The PDK used here is IHP SG13G2 with a modified .lib file: the timing, capacitance and power values were changed, while the .lef, .gds and wire RC files are unchanged. All results below are for the modified .lib, and differ from what the original PDK gives.

`config.mk`:
```
export PLATFORM = ihp-sg13g2
export DESIGN_NAME = if_stage
export DESIGN_NICKNAME = d
export VERILOG_FILES = /design/src/rtl/if_stage.sv
export SDC_FILE = /design/constraint.sdc
export NUM_CORES = 1
export LEC_CHECK = 0
export ABC_CLOCK_PERIOD_IN_PS = 2500
export BUFFER_PORTS_ARGS = -buffer_cell sg13g2_buf_4
export CORE_AREA = 18 18 172 175
export CTS_CLUSTER_SIZE = 8
export DETAILED_ROUTE_END_ITERATION = 8
export DIE_AREA = 0 0 190 193
export HOLD_SLACK_MARGIN = 0.15
export LIB_FILES = /design/modified/sg13g2_stdcell_typ_1p20V_25C.lib
export PLACE_DENSITY_LB_ADDON = 0.2
export SLEW_MARGIN = 20
export SYNTH_ARGS = -nofsm -noshare
export SYNTH_HDL_FRONTEND = slang
export SYNTH_SLANG_ARGS = --single-unit
```
`constraint.sdc`:
```
create_clock -name clk -period 2.5 [get_ports clk]
set_input_delay 0.5 -clock clk [delete_from_list [all_inputs] [get_ports clk]]
set_output_delay 0.5 -clock clk [all_outputs]
set_load 0.02 [all_outputs]
```
`src/rtl/if_stage.sv`:
```
// Instruction fetch stage: PC register plus IF/ID pipeline register and fetch counter.
// Define DELAY_SLOT_EN to let the instruction after a taken branch execute instead of being flushed.
module if_stage #(
  parameter logic [31:0] RESET_PC = 32'h00003000
) (
  input  logic        clk,
  input  logic        reset,
  input  logic [31:0] next_PC,
  input  logic        redirect,
  input  logic        stall,
  input  logic [31:0] instr_in,
  output logic [31:0] PC,
  output logic [31:0] ID_instr,
  output logic [31:0] ID_PC,
  output logic        ID_valid,
  output logic [31:0] fetch_cnt
);

  logic [31:0] pc_seq;
  logic [31:0] pc_target;

  assign pc_seq    = PC + 32'd4;
  assign pc_target = {next_PC[31:2], 2'b00};

  // Stall outranks redirect: a branch resolved during a stall is re-presented later.
  always_ff @(posedge clk) begin
    if (reset) begin
      PC        <= RESET_PC;
      ID_instr  <= '0;
      ID_PC     <= '0;
      ID_valid  <= 1'b0;
      fetch_cnt <= '0;
    end else if (!stall) begin
      if (redirect) begin
        PC    <= pc_target;
        ID_PC <= PC;
`ifdef DELAY_SLOT_EN
        ID_instr  <= instr_in;
        ID_valid  <= 1'b1;
        fetch_cnt <= fetch_cnt + 32'd1;
`else
        ID_instr  <= '0;
        ID_valid  <= 1'b0;
`endif
      end else begin
        PC        <= pc_seq;
        ID_instr  <= instr_in;
        ID_PC     <= PC;
        ID_valid  <= 1'b1;
        fetch_cnt <= fetch_cnt + 32'd1;
      end
    end
  end

endmodule

```
`ihp-sg13g2_excerpts/config.mk`:
```
# From ihp-sg13g2/config.mk (excerpt)
# The design's config.mk overrides what is set with ?=.
export DONT_USE_CELLS += \
sg13g2_lgcp_1 \
sg13g2_sighold \
sg13g2_slgcp_1 \
sg13g2_dfrbp_2
export IO_PLACER_V ?= Metal2
export IO_PLACER_H ?= Metal3
export MIN_ROUTING_LAYER    ?= Metal2
export MAX_ROUTING_LAYER    ?= Metal5
```
`ihp-sg13g2_excerpts/tech.lef`:
```
# From ihp-sg13g2/lef/sg13g2_tech.lef (excerpt)
LAYER Metal1
  TYPE ROUTING ;
  DIRECTION HORIZONTAL ;
  PITCH 0.42 ;
  WIDTH 0.16 ;
END Metal1
LAYER Metal2
  TYPE ROUTING ;
  DIRECTION VERTICAL ;
  PITCH 0.48 ;
  WIDTH 0.20 ;
END Metal2
LAYER Metal3
  TYPE ROUTING ;
  DIRECTION HORIZONTAL ;
  PITCH 0.42 ;
  WIDTH 0.20 ;
END Metal3
LAYER Metal4
  TYPE ROUTING ;
  DIRECTION VERTICAL ;
  PITCH 0.48 ;
  WIDTH 0.20 ;
END Metal4
LAYER Metal5
  TYPE ROUTING ;
  DIRECTION HORIZONTAL ;
  PITCH 0.42 ;
  WIDTH 0.20 ;
END Metal5
# From ihp-sg13g2/lef/sg13g2_stdcell.lef (excerpt)
SITE CoreSite
  CLASS CORE ;
  SIZE 0.48 BY 3.78 ;
END CoreSite
```
`ihp-sg13g2_excerpts/setRC.tcl`:
```
# From ihp-sg13g2/setRC.tcl (excerpt)
# Resistance in kohm and capacitance in pF, per um of wire. Final timing uses extracted values instead.
set_layer_rc -layer Metal2 -resistance 2.53519E-03 -capacitance 1.69121E-04
set_layer_rc -layer Metal3 -resistance 1.54329E-03 -capacitance 1.82832E-04
set_layer_rc -layer Metal4 -resistance 6.31424E-04 -capacitance 1.66454E-04
set_layer_rc -layer Metal5 -resistance 6.84051E-04 -capacitance 8.57431E-05
set_wire_rc -signal -resistance 2.07259E-03 -capacitance 1.73072E-04
set_wire_rc -clock -resistance 2.48603E-03 -capacitance 1.44812E-04
```
`ihp-sg13g2_excerpts/modified/cells.lib`:
```
/* modified .lib: these are not the original PDK's values */
/* Excerpt of the modified library that the flow read. It holds, for a selection of cell families,
   the type with the most total area after synthesis (run 1). It also covers part of the worst setup
   path after layout (run 1). Some of that path's arcs have their delay table, with only the index
   points near the path's slews and loads. Further tables are examples, with their first few index
   points only. Everything else is left out. */
/* /design/modified/sg13g2_stdcell_typ_1p20V_25C.lib (modified) */
library (sg13g2_stdcell_typ_1p20V_25C) {
  delay_model : table_lookup;
  capacitive_load_unit (1,pf);
  leakage_power_unit : "1pW";
  time_unit : "1ns";
  voltage_unit : "1V";
  nom_voltage : 1.2;
  power_lut_template (POWER_7x7ds1) {
    variable_1 : input_transition_time;
    variable_2 : total_output_net_capacitance;
  }
  lu_table_template (TIMING_DELAY_7x7ds1) {
    variable_1 : input_net_transition;
    variable_2 : total_output_net_capacitance;
  }
  power_lut_template (passive_POWER_7x1ds1) {
    variable_1 : input_transition_time;
  }
  cell (sg13g2_a21oi_1) {
    area : 9.072;
    cell_leakage_power : 89.2921;
    pin (Y) {
      direction : "output";
      function : "!((A1*A2)+B1)";
      max_capacitance : 0.3;
      timing () {
        related_pin : "A1";
        timing_sense : negative_unate;
        timing_type : combinational;
        cell_rise (TIMING_DELAY_7x7ds1) {
          index_1 ("0.0186, 0.0966, 0.174");
          index_2 ("0.001, 0.0234, 0.039");
          values ( \
            "0.0713035, 0.271629, 0.408479", \
            "0.110425, 0.320966, 0.458461", \
            "0.13184, 0.362447, 0.501691" \
          );
        }
      }
    }
    pin (A1) {
      direction : "input";
      capacitance : 0.00256183;
    }
    pin (A2) {
      direction : "input";
      capacitance : 0.00259207;
    }
    pin (B1) {
      direction : "input";
      capacitance : 0.00244655;
    }
  }
  cell (sg13g2_and4_1) {
    area : 14.5152;
    cell_leakage_power : 118.489;
    pin (X) {
      direction : "output";
      function : "(A*B*C*D)";
      max_capacitance : 0.3;
      timing () {
        related_pin : "A";
        timing_sense : positive_unate;
        timing_type : combinational;
        cell_rise (TIMING_DELAY_7x7ds1) {
          index_1 ("0.0186, 0.0966, 0.174");
          index_2 ("0.001, 0.0234");
          values ( \
            "0.17295, 0.298908", \
            "0.218667, 0.345668", \
            "0.256006, 0.3844" \
          );
        }
      }
    }
    pin (A) {
      direction : "input";
      capacitance : 0.0020854;
    }
    pin (B) {
      direction : "input";
      capacitance : 0.0021963;
    }
    pin (C) {
      direction : "input";
      capacitance : 0.00219225;
    }
    pin (D) {
      direction : "input";
      capacitance : 0.00219925;
    }
  }
  cell (sg13g2_buf_1) {
    area : 7.2576;
    cell_leakage_power : 82.7377;
    pin (X) {
      direction : "output";
      function : "A";
      max_capacitance : 0.3;
      timing () {
        related_pin : "A";
        timing_sense : positive_unate;
        timing_type : combinational;
        cell_rise (TIMING_DELAY_7x7ds1) {
          index_1 ("0.0186, 0.0966");
          index_2 ("0.001, 0.0234");
          values ( \
            "0.0705753, 0.163747", \
            "0.117824, 0.211904" \
          );
        }
      }
    }
    pin (A) {
      direction : "input";
      capacitance : 0.00181071;
    }
  }
  cell (sg13g2_dfrbpq_1) {
    area : 48.9888;
    cell_leakage_power : 321.625;
    pin (Q) {
      direction : "output";
      function : "IQ";
      max_capacitance : 0.3;
      timing () {
        related_pin : "CLK";
        timing_sense : non_unate;
        timing_type : rising_edge;
        cell_rise (TIMING_DELAY_7x7ds1) {
          index_1 ("0.0186, 0.0966");
          index_2 ("0.001, 0.0234");
          values ( \
            "0.268857, 0.381076", \
            "0.333479, 0.446687" \
          );
        }
      }
    }
    pin (CLK) {
      direction : "input";
      capacitance : 0.00202187;
      internal_power () {
        rise_power (passive_POWER_7x1ds1) {
          index_1 ("0.0186, 0.0966");
          values ( \
            "0.0106049, 0.0102341" \
          );
        }
      }
    }
    pin (D) {
      direction : "input";
      capacitance : 0.00103632;
    }
    pin (RESET_B) {
      direction : "input";
      capacitance : 0.00371326;
    }
    ff (IQ,IQN) {
      clear : "RESET_B'";
      clocked_on : "CLK";
      next_state : "D";
    }
  }
  cell (sg13g2_inv_1) {
    area : 5.4432;
    cell_leakage_power : 70.5636;
    pin (Y) {
      direction : "output";
      function : "!(A)";
      max_capacitance : 0.3;
      timing () {
        related_pin : "A";
        timing_sense : negative_unate;
        timing_type : combinational;
        cell_rise (TIMING_DELAY_7x7ds1) {
          index_1 ("0.0186, 0.0966, 0.174");
          index_2 ("0.001, 0.0234, 0.039");
          values ( \
            "0.0302301, 0.124798, 0.188361", \
            "0.0585551, 0.187247, 0.253343", \
            "0.0727052, 0.236714, 0.310518" \
          );
        }
      }
    }
    pin (A) {
      direction : "input";
      capacitance : 0.00206456;
    }
  }
  cell (sg13g2_mux2_1) {
    area : 18.144;
    cell_leakage_power : 335.021;
    pin (X) {
      direction : "output";
      function : "(!S*A0)+(S*A1)";
      max_capacitance : 0.3;
      timing () {
        related_pin : "A0";
        timing_sense : positive_unate;
        timing_type : combinational;
        cell_rise (TIMING_DELAY_7x7ds1) {
          index_1 ("0.0186, 0.0966, 0.174");
          index_2 ("0.001, 0.0234");
          values ( \
            "0.0964255, 0.182619", \
            "0.13977, 0.226369", \
            "0.169266, 0.256955" \
          );
        }
      }
    }
    pin (A0) {
      direction : "input";
      capacitance : 0.00250249;
    }
    pin (A1) {
      direction : "input";
      capacitance : 0.00259615;
    }
    pin (S) {
      direction : "input";
      capacitance : 0.00454528;
    }
  }
  cell (sg13g2_nand2_1) {
    area : 7.2576;
    cell_leakage_power : 56.8719;
    pin (Y) {
      direction : "output";
      function : "!(A*B)";
      max_capacitance : 0.3;
      internal_power () {
        related_pin : "B";
        rise_power (POWER_7x7ds1) {
          index_1 ("0.0186, 0.0966, 0.174");
          index_2 ("0.001, 0.0234");
          values ( \
            "0.00115089, 0.00123794", \
            "0.00106088, 0.00115762", \
            "0.00112952, 0.00112124" \
          );
        }
      }
    }
    pin (A) {
      direction : "input";
      capacitance : 0.00227988;
    }
    pin (B) {
      direction : "input";
      capacitance : 0.00235271;
    }
  }
  cell (sg13g2_nand4_1) {
    area : 10.8864;
    pin (Y) {
      direction : "output";
      function : "!(A*B*C*D)";
      max_capacitance : 0.3;
      timing () {
        related_pin : "C";
        timing_sense : negative_unate;
        timing_type : combinational;
        cell_fall (TIMING_DELAY_7x7ds1) {
          index_1 ("0.3294, 0.6408");
          index_2 ("0.001, 0.0234, 0.039");
          values ( \
            "0.1955, 0.471588, 0.638698", \
            "0.242146, 0.576151, 0.757979" \
          );
        }
      }
    }
    pin (A) {
      direction : "input";
      capacitance : 0.00226811;
    }
    pin (B) {
      direction : "input";
      capacitance : 0.00237817;
    }
    pin (C) {
      direction : "input";
      capacitance : 0.00239297;
    }
    pin (D) {
      direction : "input";
      capacitance : 0.00236948;
    }
  }
  cell (sg13g2_nor2_1) {
    area : 7.2576;
    cell_leakage_power : 83.7527;
    pin (Y) {
      direction : "output";
      function : "!(A+B)";
      max_capacitance : 0.3;
      internal_power () {
        related_pin : "B";
        rise_power (POWER_7x7ds1) {
          index_1 ("0.0186, 0.0966");
          index_2 ("0.001, 0.0234, 0.039");
          values ( \
            "0.00152439, 0.00180951, 0.00181122", \
            "0.00146746, 0.00163666, 0.0016609" \
          );
        }
      }
    }
    pin (A) {
      direction : "input";
      capacitance : 0.00252376;
    }
    pin (B) {
      direction : "input";
      capacitance : 0.00242282;
    }
  }
  cell (sg13g2_nor4_2) {
    area : 21.7728;
    pin (Y) {
      direction : "output";
      function : "!(A+B+C+D)";
      max_capacitance : 0.6;
      timing () {
        related_pin : "C";
        timing_sense : negative_unate;
        timing_type : combinational;
        cell_rise (TIMING_DELAY_7x7ds1) {
          index_1 ("0.174, 0.3294, 0.6408");
          index_2 ("0.001, 0.0468");
          values ( \
            "0.222836, 0.708759", \
            "0.261642, 0.792423", \
            "0.313036, 0.943864" \
          );
        }
      }
    }
    pin (A) {
      direction : "input";
      capacitance : 0.00477987;
    }
    pin (B) {
      direction : "input";
      capacitance : 0.00474524;
    }
    pin (C) {
      direction : "input";
      capacitance : 0.00470781;
    }
    pin (D) {
      direction : "input";
      capacitance : 0.0045932;
    }
  }
  cell (sg13g2_o21ai_1) {
    area : 9.072;
    cell_leakage_power : 155.767;
    pin (Y) {
      direction : "output";
      function : "!((A1+A2)*B1)";
      max_capacitance : 0.3;
      timing () {
        related_pin : "A1";
        timing_sense : negative_unate;
        timing_type : combinational;
        cell_rise (TIMING_DELAY_7x7ds1) {
          index_1 ("0.0186, 0.0966");
          index_2 ("0.001, 0.0234");
          values ( \
            "0.0768677, 0.257171", \
            "0.109651, 0.294437" \
          );
        }
      }
    }
    pin (A1) {
      direction : "input";
      capacitance : 0.00350641;
    }
    pin (A2) {
      direction : "input";
      capacitance : 0.00347422;
    }
    pin (B1) {
      direction : "input";
      capacitance : 0.00333802;
    }
  }
  cell (sg13g2_or3_1) {
    area : 12.7008;
    cell_leakage_power : 110.95;
    pin (X) {
      direction : "output";
      function : "(A+B+C)";
      max_capacitance : 0.3;
      timing () {
        related_pin : "A";
        timing_sense : positive_unate;
        timing_type : combinational;
        cell_rise (TIMING_DELAY_7x7ds1) {
          index_1 ("0.0186, 0.0966, 0.174");
          index_2 ("0.001, 0.0234");
          values ( \
            "0.065202, 0.133519", \
            "0.106496, 0.175212", \
            "0.134571, 0.20439" \
          );
        }
      }
    }
    pin (A) {
      direction : "input";
      capacitance : 0.00210133;
    }
    pin (B) {
      direction : "input";
      capacitance : 0.00204738;
    }
    pin (C) {
      direction : "input";
      capacitance : 0.00194649;
    }
  }
  cell (sg13g2_tiehi) {
    area : 7.2576;
    cell_leakage_power : 74.9053;
    pin (L_HI) {
      direction : "output";
      function : "1";
    }
  }
  cell (sg13g2_xor2_1) {
    area : 14.5152;
    cell_leakage_power : 121.979;
    pin (X) {
      direction : "output";
      function : "(A^B)";
      max_capacitance : 0.3;
      timing () {
        related_pin : "A";
        timing_sense : non_unate;
        timing_type : combinational;
        cell_rise (TIMING_DELAY_7x7ds1) {
          index_1 ("0.0186, 0.0966, 0.174");
          index_2 ("0.001, 0.0234");
          values ( \
            "0.0916129, 0.297441", \
            "0.13625, 0.349077", \
            "0.163566, 0.392543" \
          );
        }
      }
    }
    pin (A) {
      direction : "input";
      capacitance : 0.00419405;
    }
    pin (B) {
      direction : "input";
      capacitance : 0.003749;
    }
  }
}
```
# results with the modified .lib
* Use of the excerpt's cells after synthesis (run 1)
** Cells by type
- dfrbpq_1 :: count 125, area 6123.6 sq um
- nor2_1 :: count 95, area 689.5 sq um
- nand2_1 :: count 79, area 573.4 sq um
- a21oi_1 :: count 61, area 553.4 sq um
- buf_1 :: count 69, area 500.8 sq um
- o21ai_1 :: count 35, area 317.5 sq um
- nand4_1 :: count 27, area 293.9 sq um
- mux2_1 :: count 13, area 235.9 sq um
- xor2_1 :: count 16, area 232.2 sq um
- and4_1 :: count 14, area 203.2 sq um
- or3_1 :: count 7, area 88.9 sq um
- nor4_2 :: count 3, area 65.3 sq um
- inv_1 :: count 11, area 59.9 sq um
- tiehi :: count 1, area 7.3 sq um
- other types (19) :: count 151, area 1629.4 sq um
- total :: count 707, area 11574.1 sq um

* Worst setup path after layout (run 1), arc by arc
Loads are pin plus wire capacitance. Wire resistance can move a delay away from a plain table lookup.
** Launch
- Kind :: flip-flop to flip-flop
- Launch clock arrival :: 0.5036 ns
** Arc by arc
- dfrbpq_1 :: pins CLK -> Q, transitions rise -> rise, input wire delay 0.0000 ns, slew at the input 0.0315 ns, fanout 4, load 0.0169 pF, arc delay 0.3592 ns, arrival at the output 0.8628 ns
- nand3_1 :: pins C -> Y, transitions rise -> fall, input wire delay 0.0002 ns, slew at the input 0.1316 ns, fanout 4, load 0.0254 pF, arc delay 0.3240 ns, arrival at the output 1.1870 ns
- nor4_2 :: pins C -> Y, transitions fall -> rise, input wire delay 0.0004 ns, slew at the input 0.2973 ns, fanout 4, load 0.0254 pF, arc delay 0.5313 ns, arrival at the output 1.7188 ns
- nand4_1 :: pins C -> Y, transitions rise -> fall, input wire delay 0.0006 ns, slew at the input 0.4809 ns, fanout 3, load 0.0178 pF, arc delay 0.4460 ns, arrival at the output 2.1654 ns
- a21o_1 :: pins B1 -> X, transitions fall -> fall, input wire delay 0.0004 ns, slew at the input 0.3469 ns, fanout 1, load 0.0044 pF, arc delay 0.2947 ns, arrival at the output 2.4605 ns
- a21oi_1 :: pins A1 -> Y, transitions fall -> rise, input wire delay 0.0000 ns, slew at the input 0.0606 ns, fanout 1, load 0.0022 pF, arc delay 0.1030 ns, arrival at the output 2.5635 ns
** End of the path
- Data arrival time :: 2.5635 ns
- Required time :: 2.7711 ns
- Path slack :: 0.2075 ns

# results with the modified .lib
==> summary.md, run 1 <==
| Metric | Value |
|---|---|
| Dominant combinational cell family by area after synthesis | simple AND/OR/NAND/NOR gates |
| Clock network fraction of total power | 37.5% |
| Switching fraction of total power | 17.8% |
| Power density over cell area | 285 nW/µm² |
| Static Leak | 0.591 µW |
| Setup WS pre-CTS | 0.232 ns |
| Total of buffers placed on input and output ports | 190 |
| Library cell occupying the most area in the post-synthesis netlist | sg13g2_dfrbpq_1 |
| TritonCTS Buffers | 49 |
| Top post-synthesis cells by count | sg13g2_dfrbpq_1 (125), sg13g2_nor2_1 (95), sg13g2_nand2_1 (79) |
| Nature of the critical path startpoint | flip-flop |
| Logic depth of the worst register-to-register path | 5 |
| Number of warnings reported in the yosys synthesis log | 1 |
| Status | complete, but fails checks |
| Cell variety after synth | 33 |
| Setup WS post-layout | 0.208 ns |
| Via count of the first global-routing pass | 6182 |
| Initial antenna violation count | 0 |
| Post-CTS sizing | 0 |
| DIE WIDTH | 190 µm |
| Number of register bits inferred by synthesis | 125 |
| Aggregate routed wire length | 27.1 mm |
| Clk slew on worst S/H paths | 0.03 ns |
| Core outline area | 23800 µm² |
| Number of diodes added for antenna fixing | 0 |
| Clock tree from TritonCTS | built |
| Top cells by area, synth | sg13g2_dfrbpq_1 (53%), sg13g2_nor2_1 (6.0%), sg13g2_nand2_1 (5.0%) |
| Proportion of netlist area held by the largest area contributor | 52.9% |
| I/O Pins | 197 |
| Critical path start-end classification | reg2reg |
| Highest cell delay on the worst timing path | 0.53 ns |
| Highest Clock Rate | 436 MHz |
| Well-Tap Cells | 0 |
| Path category of the worst min-delay check | in2reg |
| Wire length of the first global-routing pass | 41.8 mm |
| Layout Nets | 1157 |
| WP data arrival | 2.56 ns |
| Reg-to-reg startpoint | PC[11]$_SDFFE_PP0N_ |
| Maximum count of clock buffers along a single path | 3 |
| Detail Placement HPWL | 21.2 mm |
| Psw | 852 µW |
| Cell depth of the worst hold path | 3 |
| Full die area | 36700 µm² |
| Critical-path cell list | nand3_1, nor4_2, nand4_1, a21o_1, a21oi_1 |
| Ratio of cells with drive above 1 in the final layout | 22.7% |
| Comb pwr share | 6.2% |
| Average instance area after synthesis | 16.4 µm² |
| Final critical path time including I/O delays and setup | 2.29 ns |
| Crit path depth | 5 |
| Total power consumption of the routed design | 4800 µW |
| Relative slew margins | 79.6% |
| Total setup violations reported at the end of the flow | 0 |
| Synthesized-area fraction occupied by xor and xnor cells | 3.01% |
| Routed via count | 5962 |
| Pins Over Slew Limit | 0 |
| Floorplan die height | 193 µm |
| Routability congestion estimate | 0.546 |
| Post-synthesis instance area | 11600 µm² |
| Share of the cycle needed by the critical path after routing | 91.7% |
| H-tree depth | 5 |
| Portion of the post-synthesis area used by sequential elements | 52.9% |
| Critical path buffer and inverter count | 0 |
| All-layer global routing usage | 10.0% |
| Latest clock arrival within the worst-skew pair | 0.51 ns |
| Site row count | 41 |
| RSZ-0062 raised after global routing | no |
| # Max-Cap Violations | 0 |
| Part of the power in registers | 56.2% |
| Pins over their fanout limit | 1 |
| Violated checks | max-fanout violations |
| Post-synthesis compound-gate area fraction | 13.0% |
| Violation count after the first detailed-routing iteration | 308 |
| Total overflow reported by the global router | 0 |
| Max VDD drop | 0.00315 V |
| Largest fanout on the critical path | 4 |
| Clock root buffer master | sg13g2_buf_8 |
| Effective utilization at floorplan | 48.6% |
| Final total negative setup slack | 0 ns |
| Per-cell via count in the routed design | 5.47 |
| Post-route ant nets | 0 |
| Share of cell area taken by muxes after synthesis | 2.04% |
| Launch point of the worst path | PC[11]$_SDFFE_PP0N_ |
| Internal power consumption | 3940 µW |
| Most instantiated library cell after synthesis | sg13g2_dfrbpq_1 |
| Largest delay contributor family on the critical path | simple AND/OR/NAND/NOR gates |
| Number of sinks driven by the clock tree | 125 |
| Final worst clock skew | 0.00751 ns |
| Simple-gate area share of the yosys netlist | 23.0% |
| Signed area change from the synthesized netlist to the final layout | 45.3% |
| Startpoint of the lowest-slack hold path | next_PC[31] |
| Final Hold Vio Count | 0 |
| Worst Tran Pin Value | 0.512 ns |
| Cell count after synthesis | 707 |
| Routed wirelength normalized by instance count | 24.9 µm |
| Required time of the critical path | 2.77 ns |
| Pin count of the biggest net entering global routing | 17 |
| Critical-path cell with the highest stage delay | sg13g2_nor4_2 |
| DRT Pass-1 Iters | 4 |
| Type of destination of the critical path | flip-flop |
| Final routed DRC violation total | 0 |
| Primary FF master, synth | sg13g2_dfrbpq_1 |
| Setup slack of the most critical reg-to-reg path | 0.21 ns |
timing repair:
action / CTS / global route
endpoints found under the setup margin: 0 / 6
setup buffers: 0 / 2
hold buffers: 0 / 0
state kept, by name, summed over array words and instances (netlist names):
| name | count |
|---|---|
| ID_valid | 1 |
| ID_instr | 32 |
| ID_PC | 30 |
| PC | 30 |
| fetch_cnt | 32 |
kinds of logic after synthesis:
kind of cell,count (synthesis)
compound gates,152
mux,13
flops,125
simple gates,302
xor+xnor,24
other cells,2
buf+inv,89
worst paths after layout:
path / end
setup / recovery: PC[22]$_SDFFE_PP0N_
hold / removal: PC[31]$_SDFFE_PP0N_
setup reg to reg: PC[22]$_SDFFE_PP0N_
hold reg to reg: ID_PC[13]$_SDFFE_PP0N_
cell type report:
class / instances / area [µm²]
fillers: 1171 / 6980
repair buffers: 282 / 3430
multi-input cells: 491 / 4750
inverters: 11 / 59.9
clock buffers: 52 / 1530
tie cells: 129 / 936
flip-flops and latches: 125 / 6120
per-stage QoR:
step	utilization (%)	hold WS, ns	instance area (µm²)	cells
final	70.7	0.260	16800	1090
after global routing	70.7	0.261	16800	1090
after CTS	70.6	0.240	16800	1088
after detailed placement	64.2	0.495	15300	1036
after global placement	64.2	0.488	15300	1036
after floorplan	-	0.583	12500	834
worst register-to-register path, stage by stage (launching register included):
cell and delay, ns:
sg13g2_dfrbpq_1 0.36, sg13g2_nand3_1 0.32, sg13g2_nor4_2 0.53, sg13g2_nand4_1 0.45
sg13g2_a21o_1 0.30, sg13g2_a21oi_1 0.10
layer usage:
layer / up-vias / wire length [µm] / GRT usage (%)
Metal1: 3184 / - / -
Metal3: 111 / 11900 / 15.7
Metal2: 2663 / 14600 / 25.7
Metal4: 4 / 609 / 0.0746
Metal5: - / 9 / 0
cell usage in the layout, fill, tap and decap left out, drive strengths merged, types with 11 or more instances in the layout:
cell and count:
a21oi 61, mux2 13, and4 14, a22oi 47
nand4 27, nand3 21, nand2 79, tiehi 125
nor3 12, o21ai 35, and2 13, dfrbpq 125
nor2 95, inv 11, xor2 16, buf 334
power by group through the flow:
stage / clock [µW] / sequential, µW / combinational, µW
after floorplan: 0 / 2750 / 124
after global placement: 0 / 2720 / 291
after detailed placement: 0 / 2730 / 294
after CTS: 1830 / 2700 / 297
after global routing: 1930 / 2700 / 336
final: 1800 / 2700 / 299
Note: power is estimated with default switching activity, not from simulation.
==> run 2, diff against run 1 <==
--- a/config.mk
+++ b/config.mk
@@ -7,10 +7,10 @@
 export LEC_CHECK = 0
 export ABC_CLOCK_PERIOD_IN_PS = 2500
 export BUFFER_PORTS_ARGS = -buffer_cell sg13g2_buf_4
-export CORE_AREA = 18 18 172 175
+export CORE_AREA = 18 18 167 170
 export CTS_CLUSTER_SIZE = 8
 export DETAILED_ROUTE_END_ITERATION = 8
-export DIE_AREA = 0 0 190 193
+export DIE_AREA = 0 0 185 188
 export HOLD_SLACK_MARGIN = 0.15
 export LIB_FILES = /design/modified/sg13g2_stdcell_typ_1p20V_25C.lib
 export PLACE_DENSITY_LB_ADDON = 0.2
# results with the modified .lib
==> run 2 against run 1 <==
The flow still finishes with violations (max-fanout violations). Critical endpoint is now PC[13]$_SDFFE_PP1N_. Cell count down 0.28%. Sequential power hardly changed. Total power barely moved. Largest cell class unchanged.
==> summary.md, run 2 (synthesized netlist as in run 1, its figures left out) <==
| Metric | Value |
|---|---|
| Status | complete, but fails checks |
| Violated checks | max-fanout violations |
| Setup slack of the most critical reg-to-reg path | 0.26 ns |
| Pins over their fanout limit | 1 |
| Final routed DRC violation total | 0 |
| Critical Path Most Common Cell | sg13g2_nor3_1 |
| # Max-Cap Violations | 0 |
| TritonCTS Buffers | 49 |
| Dpl cell area | 15200 µm² |
| Latest clock arrival within the worst-skew pair | 0.50 ns |
| Largest registers | ID_instr (32), fetch_cnt (32) |
| Layout Nets | 1154 |
| Post-route ant nets | 0 |
| Signed area change from the synthesized netlist to the final layout | 45.2% |
| Share of the cycle needed by the critical path after routing | 89.6% |
| Pins Over Slew Limit | 0 |
| Clock tree from TritonCTS | built |
| Critical-path cell with the highest stage delay | sg13g2_dfrbpq_1 |
| Total of hold buffers inserted after clock tree synthesis | 0 |
| Effective utilization at floorplan | 52.9% |
| Worst Tran Pin Value | 0.476 ns |
| Post-CTS setup-driven buffer insertion count | 0 |
| Final total negative setup slack | 0 ns |
| Total setup violations reported at the end of the flow | 0 |
| Hold slack | 0.249 ns |
| Total overflow reported by the global router | 0 |
| DIE WIDTH | 185 µm |
| Post-CTS sizing | 0 |
| Path category of the worst min-delay check | in2reg |
| Layout Cell Area excl Fill | 16800 µm² |
| Largest delay contributor family on the critical path | simple AND/OR/NAND/NOR gates |
| Maximum count of clock buffers along a single path | 3 |
| Critical-path cell list | nand4_1, buf_1, nor3_1, and4_1, nor3_1, or2_1 |
| Final Hold Vio Count | 0 |
| Clock root buffer master | sg13g2_buf_8 |
| DRT Pass-1 Iters | 5 |
| Nature of the critical path startpoint | flip-flop |
| Full die area | 34800 µm² |
| Site row count | 39 |
| Largest fanout on the critical path | 7 |
| Per-cell via count in the routed design | 5.54 |
| Most common cell after layout, fill and taps aside | sg13g2_buf_4 |
| Routed wirelength normalized by instance count | 25.1 µm |
| Well-Tap Cells | 0 |
| Comb pwr share | 6.1% |
| Final worst clock skew | 0.00570 ns |
| Type of destination of the critical path | flip-flop |
| Switching fraction of total power | 17.8% |
| I/O Pins | 197 |
| Wire length of the first global-routing pass | 41.4 mm |
| Core outline area | 21900 µm² |
| Clk slew on worst S/H paths | 0.04 ns |
| Critical path start-end classification | reg2reg |
| Highest cell delay on the worst timing path | 0.43 ns |
| Critical path buffer and inverter count | 1 |
| Via count of the first global-routing pass | 6078 |
| Max VDD drop | 0.00419 V |
| Internal power consumption | 3940 µW |
| Final critical path time including I/O delays and setup | 2.24 ns |
| All-layer global routing usage | 10.3% |
| Floorplan die height | 188 µm |
| Psw | 854 µW |
| Total of buffers placed on input and output ports | 190 |
| Static Leak | 0.459 µW |
| WP data arrival | 2.55 ns |
| Initial antenna violation count | 0 |
| Layout Utilization | 76.9% |
| Number of diodes added for antenna fixing | 0 |
| Part of the power in registers | 56.3% |
| Commonest non-fill, non-tap cells in the layout | sg13g2_buf_4 (190), sg13g2_dfrbpq_1 (125), sg13g2_tiehi (125) |
| Required time of the critical path | 2.81 ns |
| Number of sinks driven by the clock tree | 125 |
| Clock network fraction of total power | 37.5% |
| Pin count of the biggest net entering global routing | 17 |
| Aggregate routed wire length | 27.3 mm |
| Routed via count | 6018 |
| H-tree depth | 5 |
| Detail Placement HPWL | 21.0 mm |
| Routability congestion estimate | 0.572 |
| Relative slew margins | 81.0% |
| Violation count after the first detailed-routing iteration | 340 |
| Power density over cell area | 285 nW/µm² |
| Highest Clock Rate | 446 MHz |
| Ratio of cells with drive above 1 in the final layout | 23.0% |
[run 2: cell count changes in the layout (fill, tap and decap cells not counted)]
cell / before / now
sg13g2_buf_1: 91 / 85
sg13g2_buf_2: 4 / 7
[run 2: stage by stage]
stage	cells	setup WS [ns]	total power, µW
detailed placement	1029	0.0798	3020
floorplan	834	0.314	2870
global route	1087	-0.00564	4950
global placement	1029	0.120	3010
finish	1087	0.260	4800
CTS	1081	0.0623	4820
[run 2: power by group through the flow]
| stage | sequential [µW] | combinational, µW | clock [µW] |
|---|---|---|---|
| 2_1_floorplan | 2750 | 124 | 0 |
| 3_3_place_gp | 2730 | 283 | 0 |
| 6_report | 2700 | 294 | 1800 |
| 3_5_place_dp | 2730 | 288 | 0 |
| 4_1_cts | 2700 | 291 | 1820 |
| 5_1_grt | 2710 | 329 | 1910 |
[run 2: worst register-to-register path, stage delays in order (launching register included)]
cell and delay (ns):
sg13g2_dfrbpq_1 0.43, sg13g2_nand4_1 0.38, sg13g2_buf_1 0.23, sg13g2_nor3_1 0.42, sg13g2_and4_1 0.39, sg13g2_nor3_1 0.09, sg13g2_or2_1 0.11
[run 2: layer usage]
metal | wire (µm) | track usage (%) | up-vias
Metal1 | - | - | 3170
Metal3 | 11500 | 15.5 | 128
Metal5 | 0 | 0 | -
Metal4 | 842 | 0.113 | 0
Metal2 | 14900 | 26.8 | 2720
[run 2: layout make-up]
class                           count  area [µm²]
Inverter                           11        59.9
Tie cell                          129         936
Timing Repair Buffer              279        3410
Clock buffer                       52        1530
Sequential cell                   125        6120
Fill cell                         918        5060
Multi-Input combinational cell    491        4750
[run 2: path summary, 6_finish.rpt]
check / startpoint / endpoint / depth (start not counted)
worst max-delay path: PC[4]$_SDFFE_PP0N_ / PC[13]$_SDFFE_PP1N_ / 6
worst min-delay path: reset / PC[14]$_SDFFE_PP0N_ / 2
worst min register to register: ID_PC[6]$_SDFFE_PP0N_ / ID_PC[6]$_SDFFE_PP0N_ / 2
worst max register to register: PC[4]$_SDFFE_PP0N_ / PC[13]$_SDFFE_PP1N_ / 6
